The PDK used here is ASAP7 with modified .lib files: the timing, capacitance and power values were changed, while the .lef, .gds and wire RC files are unchanged. All results below are for the modified .lib, and differ from what the original PDK gives.

File: src/rtl/led_scan_decoder_pkg.sv
// Shared definitions for the LED scan decoder: mode encodings, the scan
// FSM state type and the polarised one-hot decode helper.
package led_pkg;

  localparam logic [1:0] LED_DIRECT = 2'b00;
  localparam logic [1:0] LED_UP     = 2'b01;
  localparam logic [1:0] LED_DOWN   = 2'b10;
  localparam logic [1:0] LED_BOUNCE = 2'b11;

  // Widest LED vector the decode helper can produce.
  localparam int MAX_OUT = 256;

  // Bounce carries its direction in the state itself.
  typedef enum logic [2:0] {
    ST_DIRECT,
    ST_UP,
    ST_DOWN,
    ST_BOUNCE_UP,
    ST_BOUNCE_DN
  } scan_state_t;

  // Polarised one-hot: bit idx lit, everything else dark; all dark if idx >= n.
  function automatic logic [MAX_OUT-1:0] onehot(input int idx, input int n,
                                                input logic active_low);
    logic [MAX_OUT-1:0] v;
    for (int i = 0; i < MAX_OUT; i++) begin
      v[i] = ((i == idx) && (idx < n)) ? ~active_low : active_low;
    end
    return v;
  endfunction

endpackage

File: src/rtl/led_scan_decoder_if.sv
// Control and LED bus between board logic and the scan decoder.
interface led_scan_decoder_if #(
  parameter int SEL_W = 3,
  parameter int N_OUT = 8
);
  logic             ENABLE;
  logic [1:0]       MODE;
  logic [SEL_W-1:0] IN;
  logic             LOAD;
  logic [N_OUT-1:0] LED;
  logic [SEL_W-1:0] POS;
  logic             WRAP;

  modport master (output ENABLE, MODE, IN, LOAD, input LED, POS, WRAP);
  modport slave  (input ENABLE, MODE, IN, LOAD, output LED, POS, WRAP);
endinterface

File: src/rtl/led_scan_decoder_prescaler.sv
// Scan-step prescaler: counts 0..PRESCALE-1 while enabled, ticks on the last
// count. CLR restarts the count and suppresses the tick in that cycle.
module led_prescaler #(
  parameter int PRESCALE = 4,
  parameter int CNT_W    = $clog2(PRESCALE) + 1
) (
  input  logic CLK,
  input  logic RST,
  input  logic EN,
  input  logic CLR,
  output logic TICK
);

  localparam logic [CNT_W-1:0] LAST = CNT_W'(PRESCALE - 1);

  logic [CNT_W-1:0] cnt;

  assign TICK = EN && !CLR && (cnt == LAST);

  // Step counter: clear wins, otherwise count and fold back to 0 on a tick.
  always_ff @(posedge CLK) begin
    if (RST) begin
      cnt <= '0;
    end else if (CLR) begin
      cnt <= '0;
    end else if (EN) begin
      cnt <= (cnt == LAST) ? '0 : cnt + CNT_W'(1);
    end
  end

endmodule

File: src/rtl/led_scan_decoder.sv
// Registered LED decoder: lights one of N_OUT LEDs from a direct index or a
// prescaled scan position (chase-up, chase-down, bounce).
module led_scan_decoder
  import led_pkg::*;
#(
  parameter int SEL_W      = 3,
  parameter int N_OUT      = 8,
  parameter int ACTIVE_LOW = 1,
  parameter int PRESCALE   = 4,
  parameter int CNT_W      = $clog2(PRESCALE) + 1
) (
  input logic               CLK,
  input logic               RST,
  led_scan_decoder_if.slave bus
);

  localparam logic [SEL_W-1:0] LAST    = SEL_W'(N_OUT - 1);
  localparam logic [SEL_W-1:0] REV_DN  = SEL_W'((N_OUT > 1) ? N_OUT - 2 : 0);
  localparam logic [SEL_W-1:0] REV_UP  = SEL_W'((N_OUT > 1) ? 1 : 0);
  localparam logic [N_OUT-1:0] DARK    = {N_OUT{ACTIVE_LOW != 0}};

  scan_state_t        state, state_n;
  logic [SEL_W-1:0]   pos_q, pos_n;
  logic [N_OUT-1:0]   led_q, led_n;
  logic               wrap_q, wrap_n;
  logic [MAX_OUT-1:0] oh;
  logic               tick, scan, mode_chg, pre_en, pre_clr;

  function automatic logic [1:0] state_mode(input scan_state_t s);
    case (s)
      ST_UP:                     return LED_UP;
      ST_DOWN:                   return LED_DOWN;
      ST_BOUNCE_UP, ST_BOUNCE_DN: return LED_BOUNCE;
      default:                   return LED_DIRECT;
    endcase
  endfunction

  function automatic logic [SEL_W-1:0] clamp(input logic [SEL_W-1:0] p);
    return (p > LAST) ? LAST : p;
  endfunction

  // A mode change is the incoming MODE differing from the registered mode.
  assign scan     = (bus.MODE != LED_DIRECT);
  assign mode_chg = (bus.MODE != state_mode(state));
  assign pre_en   = !bus.ENABLE && scan;
  assign pre_clr  = !bus.ENABLE && (!scan || bus.LOAD || mode_chg);

  led_prescaler #(
    .PRESCALE (PRESCALE),
    .CNT_W    (CNT_W)
  ) u_prescaler (
    .CLK  (CLK),
    .RST  (RST),
    .EN   (pre_en),
    .CLR  (pre_clr),
    .TICK (tick)
  );

  // Next position, FSM state, wrap pulse and LED decode of the next position.
  always_comb begin
    state_n = state;
    pos_n   = pos_q;
    wrap_n  = 1'b0;
    led_n   = DARK;
    oh      = '0;
    if (!bus.ENABLE) begin
      if (!scan) begin
        state_n = ST_DIRECT;
        pos_n   = bus.IN;
      end else if (bus.LOAD || mode_chg) begin
        pos_n = bus.LOAD ? clamp(bus.IN) : clamp(pos_q);
        if (mode_chg) begin
          case (bus.MODE)
            LED_UP:   state_n = ST_UP;
            LED_DOWN: state_n = ST_DOWN;
            default:  state_n = (pos_n == LAST) ? ST_BOUNCE_DN : ST_BOUNCE_UP;
          endcase
        end
      end else if (tick) begin
        case (state)
          ST_UP: begin
            if (pos_q >= LAST) begin
              pos_n  = '0;
              wrap_n = 1'b1;
            end else begin
              pos_n = pos_q + SEL_W'(1);
            end
          end
          ST_DOWN: begin
            if (pos_q == '0) begin
              pos_n  = LAST;
              wrap_n = 1'b1;
            end else begin
              pos_n = pos_q - SEL_W'(1);
            end
          end
          ST_BOUNCE_UP: begin
            if (pos_q >= LAST) begin
              state_n = ST_BOUNCE_DN;
              pos_n   = REV_DN;
              wrap_n  = 1'b1;
            end else begin
              pos_n = pos_q + SEL_W'(1);
            end
          end
          ST_BOUNCE_DN: begin
            if (pos_q == '0) begin
              state_n = ST_BOUNCE_UP;
              pos_n   = REV_UP;
              wrap_n  = 1'b1;
            end else begin
              pos_n = pos_q - SEL_W'(1);
            end
          end
          default: ;
        endcase
      end
      oh    = onehot(int'(pos_n), N_OUT, ACTIVE_LOW != 0);
      led_n = oh[N_OUT-1:0];
    end
  end

  // State, position, LED and wrap registers; reset leaves all LEDs dark.
  always_ff @(posedge CLK) begin
    if (RST) begin
      state  <= ST_DIRECT;
      pos_q  <= '0;
      led_q  <= DARK;
      wrap_q <= 1'b0;
    end else begin
      state  <= state_n;
      pos_q  <= pos_n;
      led_q  <= led_n;
      wrap_q <= wrap_n;
    end
  end

  assign bus.LED  = led_q;
  assign bus.POS  = pos_q;
  assign bus.WRAP = wrap_q;

endmodule

File: src/flat_wrapper.sv
// flat-port wrapper written by rule: the top's interface ports become plain ports
module led_scan_decoder_flat import led_pkg::*;
#(
  parameter int SEL_W      = 3,
  parameter int N_OUT      = 8,
  parameter int ACTIVE_LOW = 1,
  parameter int PRESCALE   = 4,
  parameter int CNT_W      = $clog2(PRESCALE) + 1
)
  (CLK, RST, bus_ENABLE, bus_MODE, bus_IN, bus_LOAD, bus_LED, bus_POS, bus_WRAP);
  led_scan_decoder_if #(.SEL_W(SEL_W), .N_OUT(N_OUT)) bus_i ();
  input logic CLK;
  input logic RST;
  input wire logic [$bits(bus_i.ENABLE)-1:0] bus_ENABLE;
  input wire logic [$bits(bus_i.MODE)-1:0] bus_MODE;
  input wire logic [$bits(bus_i.IN)-1:0] bus_IN;
  input wire logic [$bits(bus_i.LOAD)-1:0] bus_LOAD;
  output wire logic [$bits(bus_i.LED)-1:0] bus_LED;
  output wire logic [$bits(bus_i.POS)-1:0] bus_POS;
  output wire logic [$bits(bus_i.WRAP)-1:0] bus_WRAP;
  assign bus_i.ENABLE = bus_ENABLE;
  assign bus_i.MODE = bus_MODE;
  assign bus_i.IN = bus_IN;
  assign bus_i.LOAD = bus_LOAD;
  assign bus_LED = bus_i.LED;
  assign bus_POS = bus_i.POS;
  assign bus_WRAP = bus_i.WRAP;
  led_scan_decoder #(.SEL_W(SEL_W), .N_OUT(N_OUT), .ACTIVE_LOW(ACTIVE_LOW), .PRESCALE(PRESCALE), .CNT_W(CNT_W)) u_core (.CLK(CLK), .RST(RST), .bus(bus_i));
endmodule
File: config.mk
export PLATFORM = asap7
export DESIGN_NAME = led_scan_decoder_flat
export DESIGN_NICKNAME = d
export VERILOG_FILES = /design/src/rtl/led_scan_decoder_pkg.sv /design/src/rtl/led_scan_decoder_if.sv /design/src/rtl/led_scan_decoder_prescaler.sv /design/src/rtl/led_scan_decoder.sv /design/src/flat_wrapper.sv
export SDC_FILE = /design/constraint.sdc
export NUM_CORES = 1
export LEC_CHECK = 0
export ABC_AREA = 1
export BUFFER_PORTS_ARGS = -buffer_cell BUFx4_ASAP7_75t_R
export CORE_MARGIN = 1
export CORE_UTILIZATION = 58
export CORNER = TC
export DETAILED_ROUTE_END_ITERATION = 8
export PLACE_DENSITY = 0.81
export SLEW_MARGIN = 20
export SYNTH_ARGS = -nofsm -noshare
export SYNTH_HDL_FRONTEND = slang
export SYNTH_SLANG_ARGS = --single-unit
export TC_NLDM_LIB_FILES = /design/modified/asap7sc7p5t_AO_RVT_TT_nldm_211120.lib /design/modified/asap7sc7p5t_INVBUF_RVT_TT_nldm_220122.lib /design/modified/asap7sc7p5t_OA_RVT_TT_nldm_211120.lib /design/modified/asap7sc7p5t_SIMPLE_RVT_TT_nldm_211120.lib /design/modified/asap7sc7p5t_SEQ_RVT_TT_nldm_220123.lib
File: constraint.sdc
# times in ps, capacitances in fF
create_clock -name CLK -period 205 [get_ports CLK]
set_input_delay 30.75 -clock CLK [delete_from_list [all_inputs] [get_ports CLK]]
set_output_delay 30.75 -clock CLK [all_outputs]
set_load 1 [all_outputs]
File: asap7_excerpts/config.mk
# Excerpt of asap7/config.mk
# A value set with ?= is a default, which the design's own settings replace.
export DONT_USE_CELLS          = *x1p*_ASAP7* *xp*_ASAP7*
export DONT_USE_CELLS          += SDF* ICG*
export PLACE_DENSITY ?= 0.60
export MIN_ROUTING_LAYER       ?= M2
export MIN_CLK_ROUTING_LAYER   ?= M4
export MAX_ROUTING_LAYER       ?= M7
File: asap7_excerpts/tech.lef
# Excerpt of asap7/lef/asap7_tech_1x_201209.lef
LAYER M1
  TYPE ROUTING ;
  DIRECTION VERTICAL ;
  PITCH 0.036 ;
  WIDTH 0.018 ;
END M1
LAYER M2
  TYPE ROUTING ;
  DIRECTION HORIZONTAL ;
  WIDTH 0.018 ;
  PITCH 0.045 0.036 ;
END M2
LAYER M3
  TYPE ROUTING ;
  DIRECTION VERTICAL ;
  PITCH 0.036 ;
  WIDTH 0.018 ;
END M3
LAYER M4
  TYPE ROUTING ;
  DIRECTION HORIZONTAL ;
  PITCH 0.048 ;
  WIDTH 0.024 ;
END M4
LAYER M5
  TYPE ROUTING ;
  DIRECTION VERTICAL ;
  PITCH 0.048 ;
  WIDTH 0.024 ;
END M5
LAYER M6
  TYPE ROUTING ;
  DIRECTION HORIZONTAL ;
  PITCH 0.064 ;
  WIDTH 0.032 ;
END M6
LAYER M7
  TYPE ROUTING ;
  DIRECTION VERTICAL ;
  PITCH 0.064 ;
  WIDTH 0.032 ;
  TYPE ROUTING ;
  DIRECTION VERTICAL ;
END M7
# Excerpt of asap7/lef/asap7sc7p5t_28_R_1x_220121a.lef
SITE asap7sc7p5t
  CLASS CORE ;
  SIZE 0.054 BY 0.270 ;
END asap7sc7p5t
File: asap7_excerpts/setRC.tcl
# Excerpt of asap7/setRC.tcl
# kohm/um and fF/um, for estimates until the routed wires are extracted.
set_layer_rc -layer M2 -resistance 4.62311E-02 -capacitance 1.84542E-01
set_layer_rc -layer M3 -resistance 3.63251E-02 -capacitance 1.53955E-01
set_layer_rc -layer M4 -resistance 2.03083E-02 -capacitance 1.89434E-01
set_layer_rc -layer M5 -resistance 1.93005E-02 -capacitance 1.71593E-01
set_layer_rc -layer M6 -resistance 1.18619E-02 -capacitance 1.76146E-01
set_layer_rc -layer M7 -resistance 1.25311E-02 -capacitance 1.47030E-01
set_wire_rc -signal -resistance 3.23151E-02 -capacitance 1.73323E-01
set_wire_rc -clock -resistance 5.13971E-02 -capacitance 1.44549E-01
File: asap7_excerpts/modified/cells.lib
/* Modified .lib (not the original ASAP7 values) */
/* Excerpt of the modified library that the flow read. It holds, for a selection of cell families,
   the type with the most total area after synthesis (run 1). It also covers part of the worst setup
   path after synthesis (run 1). Some of that path's arcs have their delay table, with only the
   index points near the path's slews and loads. Where several tables fit an arc's edges, the
   slowest sets its delay; tables that set no delay on this path are left out. Further tables are
   examples, with their first few index points only. All files have the units and conditions of the
   first. Other cells, attributes and tables are omitted. */
/* /design/modified/asap7sc7p5t_AO_RVT_TT_nldm_211120.lib (modified) */
library (asap7sc7p5t_AO_RVT_TT_nldm_211120) {
  delay_model : table_lookup;
  capacitive_load_unit (1,ff);
  leakage_power_unit : "1pW";
  time_unit : "1ps";
  voltage_unit : "1V";
  nom_voltage : 0.7;
  lu_table_template (delay_template_7x7_x1) {
    variable_1 : input_net_transition;
    variable_2 : total_output_net_capacitance;
  }
  cell (AO21x1_ASAP7_75t_R) {
    area : 0.08748;
    pin (Y) {
      direction : output;
      function : "(A1 * A2) + (B)";
      max_capacitance : 46.08;
      timing () {
        related_pin : "A1";
        timing_sense : positive_unate;
        timing_type : combinational;
        cell_fall (delay_template_7x7_x1) {
          index_1 ("10, 20, 40");
          index_2 ("0.72, 1.44");
          values ( \
            "12.2777, 14.0419", \
            "14.1678, 15.9252", \
            "17.3534, 19.1706" \
          );
        }
      }
    }
    pin (A1) {
      direction : input;
      capacitance : 0.567145;
      rise_capacitance : 0.567145;
      fall_capacitance : 0.558429;
    }
    pin (A2) {
      direction : input;
      capacitance : 0.58142;
      rise_capacitance : 0.58142;
      fall_capacitance : 0.581002;
    }
    pin (B) {
      direction : input;
      capacitance : 0.582152;
      rise_capacitance : 0.5758;
      fall_capacitance : 0.582152;
    }
  }
  cell (AOI21x1_ASAP7_75t_R) {
    area : 0.11664;
    leakage_power () {
      value : 76.1754;
    }
    pin (Y) {
      direction : output;
      function : "(!A1 * !B) + (!A2 * !B)";
      max_capacitance : 23.04;
    }
    pin (A1) {
      direction : input;
      capacitance : 1.13477;
      rise_capacitance : 1.12081;
      fall_capacitance : 1.13477;
    }
    pin (A2) {
      direction : input;
      capacitance : 0.982555;
      rise_capacitance : 0.982555;
      fall_capacitance : 0.981714;
    }
    pin (B) {
      direction : input;
      capacitance : 1.15706;
      rise_capacitance : 1.15706;
      fall_capacitance : 1.15505;
    }
  }
}
/* /design/modified/asap7sc7p5t_INVBUF_RVT_TT_nldm_220122.lib (modified) */
library (asap7sc7p5t_INVBUF_RVT_TT_nldm_211120) {
  lu_table_template (delay_template_7x7_x1) {
    variable_1 : input_net_transition;
    variable_2 : total_output_net_capacitance;
  }
  power_lut_template (power_template_7x7_x1) {
    variable_1 : input_transition_time;
    variable_2 : total_output_net_capacitance;
  }
  cell (BUFx2_ASAP7_75t_R) {
    area : 0.0729;
    leakage_power () {
      value : 87.3126;
    }
    pin (Y) {
      direction : output;
      function : "A";
      max_capacitance : 92.16;
      timing () {
        related_pin : "A";
        timing_sense : positive_unate;
        timing_type : combinational;
        cell_rise (delay_template_7x7_x1) {
          index_1 ("5, 10");
          index_2 ("1.44, 2.88, 5.76");
          values ( \
            "11.826, 14.1413, 18.3136", \
            "13.0674, 15.3341, 19.5828" \
          );
        }
      }
    }
    pin (A) {
      direction : input;
      capacitance : 0.480851;
      rise_capacitance : 0.480851;
      fall_capacitance : 0.480807;
    }
  }
  cell (INVx1_ASAP7_75t_R) {
    area : 0.04374;
    leakage_power () {
      value : 34.2764;
    }
    pin (Y) {
      direction : output;
      function : "!A";
      max_capacitance : 46.08;
      timing () {
        related_pin : "A";
        timing_sense : negative_unate;
        timing_type : combinational;
        cell_rise (delay_template_7x7_x1) {
          index_1 ("5, 10");
          index_2 ("0.72, 1.44");
          values ( \
            "3.3845, 4.82221", \
            "4.26269, 5.69179" \
          );
        }
      }
      internal_power () {
        related_pin : "A";
        rise_power (power_template_7x7_x1) {
          index_1 ("5, 10");
          index_2 ("0.72, 1.44, 2.88");
          values ( \
            "0.0996923, 0.102301, 0.104063", \
            "0.0953143, 0.0977752, 0.0985287" \
          );
        }
      }
    }
    pin (A) {
      direction : input;
      capacitance : 0.477345;
      rise_capacitance : 0.477345;
      fall_capacitance : 0.477128;
    }
  }
}
/* /design/modified/asap7sc7p5t_OA_RVT_TT_nldm_211120.lib (modified) */
library (asap7sc7p5t_OA_RVT_TT_nldm_211120) {
  lu_table_template (delay_template_7x7_x1) {
    variable_1 : input_net_transition;
    variable_2 : total_output_net_capacitance;
  }
  cell (OAI21x1_ASAP7_75t_R) {
    area : 0.11664;
    leakage_power () {
      value : 81.2493;
    }
    pin (Y) {
      direction : output;
      function : "(!A1 * !A2) + (!B)";
      max_capacitance : 46.08;
      timing () {
        related_pin : "A2";
        timing_sense : negative_unate;
        timing_type : combinational;
        cell_rise (delay_template_7x7_x1) {
          index_1 ("10, 20, 40");
          index_2 ("0.72, 1.44");
          values ( \
            "7.13145, 8.86629", \
            "8.63656, 10.4973", \
            "10.8402, 13.0613" \
          );
        }
      }
    }
    pin (A1) {
      direction : input;
      capacitance : 0.923292;
      rise_capacitance : 0.923292;
      fall_capacitance : 0.910552;
    }
    pin (A2) {
      direction : input;
      capacitance : 0.790573;
      rise_capacitance : 0.790573;
      fall_capacitance : 0.79051;
    }
    pin (B) {
      direction : input;
      capacitance : 1.03807;
      rise_capacitance : 1.0363;
      fall_capacitance : 1.03807;
    }
  }
}
/* /design/modified/asap7sc7p5t_SIMPLE_RVT_TT_nldm_211120.lib (modified) */
library (asap7sc7p5t_SIMPLE_RVT_TT_nldm_211120) {
  lu_table_template (delay_template_7x7_x1) {
    variable_1 : input_net_transition;
    variable_2 : total_output_net_capacitance;
  }
  power_lut_template (power_template_7x7_x1) {
    variable_1 : input_transition_time;
    variable_2 : total_output_net_capacitance;
  }
  cell (AND2x4_ASAP7_75t_R) {
    area : 0.1458;
    pin (Y) {
      direction : output;
      function : "(A * B)";
      max_capacitance : 184.32;
      timing () {
        related_pin : "B";
        timing_sense : positive_unate;
        timing_type : combinational;
        cell_rise (delay_template_7x7_x1) {
          index_1 ("10, 20, 40");
          index_2 ("2.88, 5.76");
          values ( \
            "12.3091, 14.4931", \
            "14.26, 16.4384", \
            "17.2463, 19.4792" \
          );
        }
      }
    }
    pin (A) {
      direction : input;
      capacitance : 0.787571;
      rise_capacitance : 0.787571;
      fall_capacitance : 0.770108;
    }
    pin (B) {
      direction : input;
      capacitance : 0.759541;
      rise_capacitance : 0.758797;
      fall_capacitance : 0.759541;
    }
  }
  cell (AND3x1_ASAP7_75t_R) {
    area : 0.08748;
    leakage_power () {
      value : 46.3496;
    }
    pin (Y) {
      direction : output;
      function : "(A * B * C)";
      max_capacitance : 46.08;
    }
    pin (A) {
      direction : input;
      capacitance : 0.454111;
      rise_capacitance : 0.453609;
      fall_capacitance : 0.454111;
    }
    pin (B) {
      direction : input;
      capacitance : 0.425822;
      rise_capacitance : 0.425822;
      fall_capacitance : 0.416648;
    }
    pin (C) {
      direction : input;
      capacitance : 0.425263;
      rise_capacitance : 0.425263;
      fall_capacitance : 0.415243;
    }
  }
  cell (NAND2x1_ASAP7_75t_R) {
    area : 0.08748;
    leakage_power () {
      value : 57.4784;
    }
    pin (Y) {
      direction : output;
      function : "(!A) + (!B)";
      max_capacitance : 46.08;
      timing () {
        related_pin : "B";
        timing_sense : negative_unate;
        timing_type : combinational;
        cell_rise (delay_template_7x7_x1) {
          index_1 ("10, 20");
          index_2 ("0.72, 1.44, 2.88");
          values ( \
            "5.38586, 6.97936, 10.0924", \
            "7.05345, 8.89335, 12.0053" \
          );
        }
      }
      internal_power () {
        related_pin : "B";
        rise_power (power_template_7x7_x1) {
          index_1 ("5, 10");
          index_2 ("0.72, 1.44");
          values ( \
            "0.137665, 0.143142", \
            "0.13225, 0.13654" \
          );
        }
      }
    }
    pin (A) {
      direction : input;
      capacitance : 0.960478;
      rise_capacitance : 0.960478;
      fall_capacitance : 0.925352;
    }
    pin (B) {
      direction : input;
      capacitance : 0.960621;
      rise_capacitance : 0.959178;
      fall_capacitance : 0.960621;
    }
  }
  cell (NOR2x1_ASAP7_75t_R) {
    area : 0.08748;
    leakage_power () {
      value : 36.9283;
    }
    pin (Y) {
      direction : output;
      function : "(!A * !B)";
      max_capacitance : 46.08;
    }
    pin (A) {
      direction : input;
      capacitance : 0.881197;
      rise_capacitance : 0.848094;
      fall_capacitance : 0.881197;
    }
    pin (B) {
      direction : input;
      capacitance : 0.895118;
      rise_capacitance : 0.895118;
      fall_capacitance : 0.892945;
    }
  }
  cell (NOR2x2_ASAP7_75t_R) {
    area : 0.1458;
    pin (Y) {
      direction : output;
      function : "(!A * !B)";
      max_capacitance : 92.16;
      timing () {
        related_pin : "A";
        timing_sense : negative_unate;
        timing_type : combinational;
        cell_fall (delay_template_7x7_x1) {
          index_1 ("10, 20, 40");
          index_2 ("1.44, 2.88");
          values ( \
            "6.89548, 8.51789", \
            "8.96709, 10.8412", \
            "11.915, 14.4608" \
          );
        }
      }
    }
    pin (A) {
      direction : input;
      capacitance : 1.6991;
      rise_capacitance : 1.63912;
      fall_capacitance : 1.6991;
    }
    pin (B) {
      direction : input;
      capacitance : 1.80473;
      rise_capacitance : 1.80473;
      fall_capacitance : 1.7983;
    }
  }
  cell (OR3x1_ASAP7_75t_R) {
    area : 0.08748;
    leakage_power () {
      value : 96.8108;
    }
    pin (Y) {
      direction : output;
      function : "(A) + (B) + (C)";
      max_capacitance : 46.08;
      timing () {
        related_pin : "A";
        timing_sense : positive_unate;
        timing_type : combinational;
        cell_rise (delay_template_7x7_x1) {
          index_1 ("5, 10");
          index_2 ("0.72, 1.44, 2.88");
          values ( \
            "7.98282, 9.819, 13.3084", \
            "8.98824, 10.8209, 14.3159" \
          );
        }
      }
    }
    pin (A) {
      direction : input;
      capacitance : 0.538273;
      rise_capacitance : 0.538273;
      fall_capacitance : 0.536365;
    }
    pin (B) {
      direction : input;
      capacitance : 0.503286;
      rise_capacitance : 0.492986;
      fall_capacitance : 0.503286;
    }
    pin (C) {
      direction : input;
      capacitance : 0.503547;
      rise_capacitance : 0.492285;
      fall_capacitance : 0.503547;
    }
  }
  cell (XOR2x1_ASAP7_75t_R) {
    area : 0.17496;
    leakage_power () {
      value : 132.28;
    }
    pin (Y) {
      direction : output;
      function : "(A * !B) + (!A * B)";
      max_capacitance : 46.08;
      timing () {
        related_pin : "A";
        timing_sense : positive_unate;
        timing_type : combinational;
        when : "!B";
        cell_rise (delay_template_7x7_x1) {
          index_1 ("10, 20, 40");
          index_2 ("2.88, 5.76, 11.52");
          values ( \
            "14.2194, 20.0324, 31.4761", \
            "15.8329, 21.6549, 33.1165", \
            "18.2091, 24.0317, 35.4978" \
          );
        }
      }
    }
    pin (A) {
      direction : input;
      capacitance : 1.12406;
      rise_capacitance : 1.12406;
      fall_capacitance : 1.11206;
    }
    pin (B) {
      direction : input;
      capacitance : 1.12671;
      rise_capacitance : 1.12671;
      fall_capacitance : 1.09579;
    }
  }
}
/* /design/modified/asap7sc7p5t_SEQ_RVT_TT_nldm_220123.lib (modified) */
library (asap7sc7p5t_SEQ_RVT_TT_nldm_220123) {
  lu_table_template (delay_template_7x7) {
    variable_1 : input_net_transition;
    variable_2 : total_output_net_capacitance;
  }
  power_lut_template (passive_power_template_7x1) {
    variable_1 : input_transition_time;
  }
  cell (DFFHQNx1_ASAP7_75t_R) {
    area : 0.2916;
    leakage_power () {
      value : 142.437;
    }
    pin (QN) {
      direction : output;
      function : "IQN";
      max_capacitance : 46.08;
      timing () {
        related_pin : "CLK";
        timing_sense : non_unate;
        timing_type : rising_edge;
        cell_rise (delay_template_7x7) {
          index_1 ("5, 10");
          index_2 ("2.88, 5.76, 11.52");
          values ( \
            "37.0108, 45.2615, 59.9151", \
            "38.0852, 46.3348, 60.9884" \
          );
        }
      }
    }
    pin (CLK) {
      direction : input;
      capacitance : 0.332315;
      rise_capacitance : 0.332127;
      fall_capacitance : 0.332315;
      internal_power () {
        when : "(!D * !QN)";
        fall_power (passive_power_template_7x1) {
          index_1 ("5, 10, 20");
          values ( \
            "0.441854, 0.439212, 0.43467" \
          );
        }
      }
    }
    pin (D) {
      direction : input;
      capacitance : 0.391175;
      rise_capacitance : 0.391175;
      fall_capacitance : 0.388994;
    }
    ff (IQN,IQNN) {
      clocked_on : "CLK";
      next_state : "!D";
    }
  }
}
Results with the modified .lib:
# The excerpt's cells in the synthesized netlist (run 1)
[synth_cell_usage]
columns = ["cell_type", "n", "total_area_um2"]
rows = [
  ["DFFHQNx1", 18, 5.249],
  ["NAND2x1", 28, 2.449],
  ["INVx1", 43, 1.881],
  ["OAI21x1", 16, 1.866],
  ["AOI21x1", 11, 1.283],
  ["NOR2x1", 11, 0.962],
  ["NOR2x2", 5, 0.729],
  ["AND3x1", 7, 0.612],
  ["OR3x1", 7, 0.612],
  ["AO21x1", 5, 0.437],
  ["XOR2x1", 2, 0.350],
  ["BUFx2", 4, 0.292],
  ["AND2x4", 1, 0.146],
  ["types not in the excerpt (15)", 37, 4.666],
  ["total", 195, 21.535],
]

# Worst setup path after synthesis (run 1), arc by arc
# Ideal clock, no wire load.
[synth_launch]
kind = "register to register"
launch_clock_arrival_ps = 0.0
[synth_path_arcs]
columns = ["cell_type", "arc", "edges", "in_slew_ps", "load_fF", "arc_delay_ps"]
rows = [
  ["DFFHQNx1", "CLK -> QN", "rise -> rise", 0.0, 3.28, 37.1],
  ["NAND2x1", "A -> Y", "rise -> fall", 25.1, 2.47, 9.2],
  ["OAI21x1", "A2 -> Y", "fall -> rise", 10.7, 1.12, 8.2],
  ["XOR2x1", "A -> Y", "rise -> rise", 10.9, 3.27, 15.1],
  ["AND2x4", "B -> Y", "rise -> rise", 18.4, 2.94, 14.0],
  ["NAND2x2", "B -> Y", "rise -> fall", 7.2, 6.82, 8.1],
  ["AO21x1", "A1 -> Y", "fall -> fall", 13.1, 1.39, 14.5],
  ["OAI21x1", "A1 -> Y", "fall -> rise", 8.2, 4.97, 17.1],
  ["NOR2x2", "A -> Y", "rise -> fall", 30.3, 1.92, 11.2],
  ["NAND2x1", "B -> Y", "fall -> rise", 11.1, 0.39, 4.8],
]
[synth_capture]
arrival_time_ps = 139.3
required_time_ps = 196.4
setup_slack_ps = 57.1

Results with the modified .lib:
==> results of run 1 <==
[power breakdown]
part	total, W	internal (W)	switching, W
Clock	0.0000514	0.0000239	0.0000275
Combinational	0.0000938	0.0000343	0.0000595
Sequential	0.0000918	0.0000855	0.00000624
[area by class of cell]
class / instances / area [um^2] / share of cell area (%)
multi-input cells: 120 / 13.2 / 54.0
inverters: 50 / 2.38 / 9.69
flip-flops and latches: 18 / 5.25 / 21.4
repair buffers: 20 / 2.04 / 8.32
clock buffers: 4 / 0.335 / 1.37
well taps: 44 / 1.28 / 5.23
[metrics by stage]
step	util [%]	hold slack, ps	setup WS (ps)
final	68.3	14.5	35.8
after global placement	67.3	34.3	37.9
after global routing	68.3	12.8	29.6
after CTS	68.3	14.2	37.3
after detailed placement	67.3	35.2	35.7
after floorplan	-	33.5	57.1
[flip-flops by register name, indices dropped and copies added, names as in the netlist]
signal and count:
u_core.state 3, u_core.bus.WRAP 1, u_core.bus.POS 3, u_core.bus.LED 8
u_core.u_prescaler.cnt 3
[cell usage after synthesis (2+ instances only)]
cell / count
AOI21x1: 11
AO21x1: 5
XOR2x2: 2
OR3x1: 7
INVx3: 2
BUFx6f: 2
XOR2x1: 2
NOR2x1: 11
BUFx2: 4
DFFHQNx1: 18
NAND2x2: 7
OAI21x1: 16
NOR3x1: 3
NOR2x2: 5
INVx4: 2
OA21x2: 6
NAND2x1: 28
NAND3x1: 4
INVx2: 3
AND3x1: 7
INVx1: 43
[routing by layer]
metal	wire length (um)	GRT usage [%]	vias to the layer above
M5	7	1.51	0
M7	0	0	-
M1	-	-	622
M4	31	1.94	15
M3	174	14.4	80
M2	132	16.7	800
M6	0	0	0
[worst max-delay path by stage]
stage	cells after the start	startpoint	slack (ps)	endpoint
after floorplan	9	u_core.state[0]	57	u_core.bus.LED[0]
after global placement	14	bus_MODE[0]	38	u_core.bus.LED[1]
after detailed placement	14	bus_MODE[0]	36	u_core.bus.LED[3]
after CTS	11	u_core.state[2]	37	u_core.bus.LED[5]
after global routing	11	u_core.state[2]	30	u_core.bus.LED[6]
final	11	u_core.state[2]	36	u_core.bus.LED[4]
[worst max-delay path, stage by stage, from the launching register on]
cell      delay, ps
DFFHQNx1         50
NAND2x2          14
OAI21x1           8
XOR2x1           16
AND2x4           13
NAND2x2          11
INVx4             7
NAND2x1           7
OAI21x1           9
NAND3x1          10
INVx2             7
NAND2x1           6
[kinds of logic after synthesis]
| kind of cell | Yosys count |
|---|---|
| DFF | 18 |
| buffers and inverters | 57 |
| and+or+nand+nor | 76 |
| AOI/OAI and AO/OA | 40 |
| xor gates and xnor gates | 4 |
==> reports/metrics.cfg, run 1 <==
[power_and_ir_drop]
power.leakage_nw=12.9
fin_total_pwr_w=0.000237
power_density_mw_per_mm2=9660
vdd_ir_drop_max_uv=2960

[critical_path]
r2r_start=u_core.state[2]
cp.required_ps=227
worstReg2RegEnd=u_core.bus.LED[4]
r2r_cells=11
r2r_slack_ps=36
crit_fanout=7
path_class=register to register
worst_setup_path_start_kind=register
crit_arrival_ps=191
cp-end-kind=register

[yosys]
synthAdderAreaFrac_pct=0
seq_area_frac_synth_pct=24.4
synth_compound_area_share_pct=20.6
synth.area.top_cells=DFFHQNx1 (24%), NAND2x1 (11%), INVx1 (8.7%)
synth_ff_type=DFFHQNx1
async_flop_share_pct=0
synth.distinct_cells=28
synth_cells=195
synth_comb_area_leader=simple AND/OR/NAND/NOR gates
ys.warnings.count=1
synth_seq_cells=18
synth_top_area_share_pct=24.4
syn_nets=204
synthXorXnorAreaFrac_pct=3.11
synth_simple_gate_area_share_pct=37.7
synth_top_area_cell=DFFHQNx1
avgSynthCellArea_um2=0.110
syn_area_um2=21.5

[drt]
drc=0
detail-route-antenna-nets=0
wl_per_cell_um=1.35
first_pass_iters=2
drt_iter0_markers=12
viasPerCell=5.93
wl_um=346
via_count=1517

[timing]
rsz0062_at_grt=no
report.final.slew_viol_count=0
fmax_ghz=5.91
setup_viol=0
relSlewSlack_pct=85.3
finalHoldViolCount=0
clock_skew_ps=2.12
finalCritPeriodShare_pct=82.5
post-route-min-period_ps=169
tightestPinTransition_ps=47.2
tns_ps=0

[floorplan]
ioPinCount=21
die_h_um=8.09
start_util_pct=59.9
die_x_um=8.09
dieArea_um2=65.5
coreArea_um2=35.9
rows=22

[placed_design]
port_buffers=20
place_area_um2=24.2
gp_congestion=0.475
hpwlAfterDp_um=302
place_inst=252

[global_routing]
grt_pass1_wl_um=609
grt_pass1_vias=1423
grt.overflow.total=0
grt_usage_pct=7.14
grt_max_degree=11

[min_path]
hp-start=RST
whs_path_depth=2
min_path_type=input port to register
hold_end=u_core.state[2]

[run_status]
outcome=finished, final reports clean

[clocking]
htreeDepth=1
path_clk_slew_ps=19
cts_tree=done
clockRootBuffer=BUFx2
postCtsResizedCells=0
clk_latency_ps=29
postCtsHoldBufs=0
max-clock-path-buffers=2
numCtsBuffers=3
clock_sinks=18
post-cts-setup-buffers=0

[flow_run]
max-cap-violations=0

[final_layout]
n_antenna_cell=0
final_cells=256
nNetsFinal=222
most-common-layout-cells=INVx1 (43), NAND2x1 (28), BUFx4 (20)
fill_cells=197
design_area_um2=24.5
layout_commonest_cell=INVx1
area_growth_pct=13.9
drive_above_1_share_pct=26.4

Power figures use the tool's default switching activity.
==> run 2, diff against run 1 <==
Clock period 205 ps to 158 ps, I/O delays scaled along.
Results with the modified .lib:
==> run 2 against run 1 <==
Compared with the run above:
- the flow now finishes with violations (setup timing)
- first-iteration DRC count increased to 2.8 times the previous value
- cell area increased by 7.3%
- clock power decreased by 2%
- highest routed layer unchanged
==> reports/metrics.cfg, run 2 (same netlist as run 1, synthesis figures left out) <==
[run_status]
outcome=complete, but fails checks
violations=setup timing

[timing]
finalHoldViolCount=0  ; unchanged
fmax_ghz=6.29  ; +6.5%
setup_viol=2  ; +2
report.final.slew_viol_count=0  ; unchanged
tightestPinTransition_ps=34.0  ; -13.2 ps
relSlewSlack_pct=89.4  ; +4.1 points
post-route-min-period_ps=159  ; -10.3 ps
clock_skew_ps=1.58  ; -0.542 ps
tns_ps=-1.35  ; -1.35 ps
finalCritPeriodShare_pct=101  ; +18 points
rsz0062_at_grt=yes
worst_slack_ps=-0.939  ; -36.7 ps

[drt]
detail-route-antenna-nets=0  ; unchanged
wl_um=396  ; +14%
first_pass_iters=2  ; unchanged
wl_m2_um=141  ; +6.8%
drc=0  ; unchanged
drt_iter0_markers=34  ; +22
m3WireLength_um=212  ; +22%
wl_per_cell_um=1.44  ; +6.5%
wl_m4_um=29  ; -6.5%
viasPerCell=5.63  ; -5.0%
via_count=1548  ; +2.0%

[global_routing]
grt_max_degree=10  ; -1
grt_pass1_vias=1579  ; +11%
grt_usage_pct=8.41  ; +1.3 points
grt_pass1_wl_um=702  ; +15%
grt.overflow.total=0  ; unchanged

[critical_path]
path_class=register to register
worst_setup_path_start_kind=register
cp-end-kind=register
cp.required_ps=180  ; -46 ps
crit_arrival_ps=181  ; -10 ps
crit_fanout=6  ; -1

[floorplan]
die_h_um=8.09  ; unchanged
start_util_pct=59.9  ; unchanged
coreArea_um2=35.9  ; unchanged
die_x_um=8.09  ; unchanged
dieArea_um2=65.5  ; unchanged
rows=22  ; unchanged
ioPinCount=21  ; unchanged

[final_layout]
regArea_um2=5.26  ; +0.28%
most-common-layout-cells=INVx1 (42), NAND2x1 (28), BUFx4 (20)
largest_reg_flops=8  ; unchanged
drive_above_1_share_pct=33.3  ; +6.9 points
area_growth_pct=22.1
nNetsFinal=242  ; +9.0%
layout_commonest_cell=INVx1
fill_cells=206  ; +4.6%
n_antenna_cell=0  ; unchanged
multi_input_area_um2=13.2  ; unchanged

[placed_design]
hpwlAfterDp_um=349  ; +16%
gp_congestion=0.485  ; +2.1%
pre_cts_ws_ps=-2.99  ; -38.7 ps
port_buffers=20  ; unchanged

[clocking]
htreeDepth=1  ; unchanged
max-clock-path-buffers=2  ; unchanged
postCtsHoldBufs=0  ; unchanged
path_clk_slew_ps=17  ; -2 ps
clk_latency_ps=28  ; about the same
numCtsBuffers=3  ; unchanged
cts_tree=done
clock_sinks=18  ; unchanged
clockRootBuffer=BUFx2

[power_and_ir_drop]
fin_total_pwr_w=0.000312  ; +32%
power_density_mw_per_mm2=11900  ; +23%
vdd_ir_drop_max_uv=3980  ; +34%
power.leakage_nw=15.0  ; +16%

[min_path]
min_path_type=input port to register

[flow_run]
max-cap-violations=0  ; unchanged

## run 2: cell types whose count changed in the layout (fill, tap and decap cells not counted)
cell,before,now
BUFx6f,0,2
DFFHQNx1,18,17
DFFHQNx2,0,1
BUFx5,1,0
INVx1,43,42
BUFx3,0,18
INVx2,3,4
## run 2: critical path, stage by stage (launching register included)
cell and delay, ps:
DFFHQNx2 49, NAND2x2 9, OAI21x1 7, XOR2x1 15, NAND3x2 16, INVx4 5
NAND2x1 7, NOR2x1 7, OAI21x1 11, NAND3x1 8, BUFx3 12, NAND2x1 4
## run 2: routing by layer
metal,GRT usage [%],vias up,part of all wire (%)
M1,-,659,-
M2,17.7,803,36
M3,18.2,69,54
M4,1.87,17,7.3
M5,2.88,0,3.3
M6,0,0,0
M7,0,-,0
## run 2: where the power goes
group	switching [W]	internal [W]
logic	0.0000841	0.0000598
clock network	0.0000322	0.0000183
registers	0.00000596	0.000111
total	0.000122	0.000190
## run 2: timing repair
action,CTS,global route
endpoints found under the setup margin,8,13
setup buffers,4,1
gates cloned,0,0
pin swaps,8,7
gates resized for setup,4,2
## run 2: worst paths after layout
path / start / cells after the start / endpoint / slack, ps
worst max-delay path: u_core.state[2] / 11 / u_core.bus.POS[2] / -0.9
worst min-delay path: RST / 2 / u_core.state[2] / 7
worst max register to register: u_core.state[2] / 11 / u_core.bus.POS[2] / -0.9
worst min register to register: u_core.u_prescaler.cnt[2] / 2 / u_core.u_prescaler.cnt[2] / 34
## run 2: stage by stage
stage | instance area [um^2] | utilization, % | instances | hold WS [ps]
2_1_floorplan | 21.5 | - | 195 | 33.5
3_3_place_gp | 25.5 | 71.0 | 267 | 34.6
3_5_place_dp | 25.5 | 71.0 | 267 | 34.4
4_1_cts | 26.2 | 72.8 | 274 | 6.68
5_1_grt | 26.3 | 73.2 | 275 | 5.71
6_report | 26.3 | 73.2 | 275 | 7.06
## run 2: area by class of cell
cell class                      count  area share, %
Sequential cell                    18           20.0
Clock buffer                        3          0.831
Timing Repair Buffer               40           14.9
Inverter                           50           9.09
Multi-Input combinational cell    120           50.3
Tap cell                           44           4.88
==> run 3, diff against run 2 <==
Settings changed: SKIP_CTS_REPAIR_TIMING set to 1.
Results with the modified .lib:
==> run 3 against run 2 <==
Compared with the run above:
- the run still ends with setup timing unresolved
- die area unchanged
- global-route usage fell by 0.15 points
- clock skew increased by 0.060 ps
- routed wire length up 1.3%
- flip-flop and latch count unchanged
- critical endpoint is now u_core.bus.LED[4]
- largest power group unchanged
==> reports/metrics.cfg, run 3 (same netlist as run 1, synthesis figures left out) <==
[run_status]
outcome=complete, but fails checks
violations=setup timing

[clocking]
clk_latency_ps=28  ; about the same
htreeDepth=1  ; unchanged
path_clk_slew_ps=17  ; about the same
max-clock-path-buffers=2  ; unchanged
cts_tree=done
numCtsBuffers=3  ; unchanged
clockRootBuffer=BUFx2
clock_sinks=18  ; unchanged

[final_layout]
largest_reg_flops=8  ; unchanged
drive_above_1_share_pct=34.3  ; +1.0 points
n_antenna_cell=0  ; unchanged
area_growth_pct=23.8
nNetsFinal=244  ; +0.83%
utilization_pct=74.2  ; +1.0 points
final_cells=277  ; +0.73%
layout_commonest_cell=INVx1
most-common-layout-cells=INVx1 (42), NAND2x1 (28), BUFx4 (20)

[global_routing]
grt_max_degree=10  ; unchanged
grt.overflow.total=0  ; unchanged
grt_pass1_vias=1529  ; -3.2%
grt_pass1_wl_um=690  ; -1.7%
grt_usage_pct=8.26  ; -0.15 points

[critical_path]
crit_fanout=6  ; unchanged
worst_setup_path_start_kind=register
path_class=register to register
crit_arrival_ps=182  ; about the same
cp.required_ps=179  ; about the same
max_stage_delay_ps=49  ; about the same
cp_slowest_cell=DFFHQNx2
path_cells=NAND2x2 > OAI21x1 > XOR2x1 > AND2x4 > NAND2x2 > BUFx3 > AOI21x1 > OAI21x1 > NAND3x1 > INVx2 > NAND2x1
cp-end-kind=register

[power_and_ir_drop]
switchingPower_w=0.000124  ; +1.2%
fin_total_pwr_w=0.000316  ; +1.3%
p_seq_share_pct=37.2  ; -0.5 points
switching_share_pct=39.2  ; about the same
intPower_w=0.000192  ; +1.3%
power.leakage_nw=15.4  ; +2.4%
power_density_mw_per_mm2=11800  ; -0.13%
vdd_ir_drop_max_uv=3460  ; -13%
p_comb_share_pct=46.8  ; +0.6 points
clkPwrFrac_pct=16.0  ; -0.2 points

[placed_design]
hpwlAfterDp_um=349  ; unchanged
gp_congestion=0.485  ; unchanged
pre_cts_ws_ps=-2.99  ; unchanged
place_inst=267  ; unchanged
port_buffers=20  ; unchanged

[floorplan]
dieArea_um2=65.5  ; unchanged
die_h_um=8.09  ; unchanged
die_x_um=8.09  ; unchanged
ioPinCount=21  ; unchanged
rows=22  ; unchanged
start_util_pct=59.9  ; unchanged
coreArea_um2=35.9  ; unchanged

[drt]
via_count=1559  ; +0.71%
viasPerCell=5.63  ; about the same
drt_iter0_markers=25  ; -26%
drc=0  ; unchanged
wl_per_cell_um=1.45  ; +0.53%
wl_um=401  ; +1.3%
first_pass_iters=2  ; unchanged
detail-route-antenna-nets=0  ; unchanged

[timing]
report.final.slew_viol_count=0  ; unchanged
clock_skew_ps=1.64  ; +0.0597 ps
fmax_ghz=6.21  ; -1.3%
holdWs_ps=6.96  ; -0.0923 ps
relSlewSlack_pct=89.3  ; about the same
finalCritPeriodShare_pct=102  ; +1.3 points
worst_slack_ps=-3.06  ; -2.12 ps
rsz0062_at_grt=yes
tightestPinTransition_ps=34.1  ; +0.118 ps
setup_viol=8  ; +6
finalHoldViolCount=0  ; unchanged
post-route-min-period_ps=161  ; +2.12 ps

[flow_run]
max-cap-violations=0  ; unchanged

[min_path]
min_path_type=input port to register

## run 3: cell types whose count changed in the layout (fill, tap and decap cells not counted)
cell / change
BUFx3: +1
BUFx6f: +1
NAND3x1: -1
NAND3x2: +1
## run 3: critical path: cells and delay by family (launching register included)
| family | cells | cell delay, ps |
|---|---|---|
| and+or+nand+nor | 5 | 48 |
| buffers and inverters | 2 | 20 |
| AOI/OAI and AO/OA | 3 | 23 |
| xor gates and xnor gates | 1 | 11 |
| DFF | 1 | 49 |
## run 3: per-layer routing
| metal | GRT usage [%] | share of wire (%) | routed length, um | up-vias |
|---|---|---|---|---|
| M6 | 0 | 0 | 0 | 0 |
| M7 | 0 | 0 | 0 | - |
| M1 | - | - | - | 662 |
| M2 | 17.6 | 34 | 137 | 802 |
| M4 | 1.81 | 8.0 | 32 | 16 |
| M3 | 18.0 | 55 | 220 | 79 |
| M5 | 2.42 | 2.7 | 11 | 0 |
## run 3: power by group through the flow
| stage | clock network, W | registers (W) | logic, W |
|---|---|---|---|
| finish | 0.0000506 | 0.000117 | 0.000148 |
| global route | 0.0000551 | 0.000118 | 0.000155 |
| CTS | 0.0000506 | 0.000117 | 0.000136 |
| detailed placement | 0 | 0.000121 | 0.000136 |
| global placement | 0 | 0.000121 | 0.000134 |
| floorplan | 0 | 0.000118 | 0.000109 |
## run 3: path summary, 6_finish.rpt
path	from	to	slack [ps]	cells after the start
worst max-delay path	u_core.state[2]	u_core.bus.LED[4]	-3	11
worst min-delay path	RST	u_core.state[2]	7	2
worst max register to register	u_core.state[2]	u_core.bus.LED[4]	-3	11
worst min register to register	u_core.u_prescaler.cnt[2]	u_core.u_prescaler.cnt[2]	34	2
## run 3: layout make-up
cell class	instances	area, um^2
multi-input combinational	120	13.4
fill	200	9.26
sequential	18	5.26
timing repair buffer	42	4.14
inverter	50	2.39
tap	44	1.28
clock buffer	3	0.219
## run 3: metrics by stage
stage / cell area (um^2) / setup TNS (ps)
4_1_cts: 25.7 / -25.8
3_5_place_dp: 25.5 / -15.2
3_3_place_gp: 25.5 / 0
6_report: 26.7 / -16.0
5_1_grt: 26.7 / -54.6
2_1_floorplan: 21.5 / 0
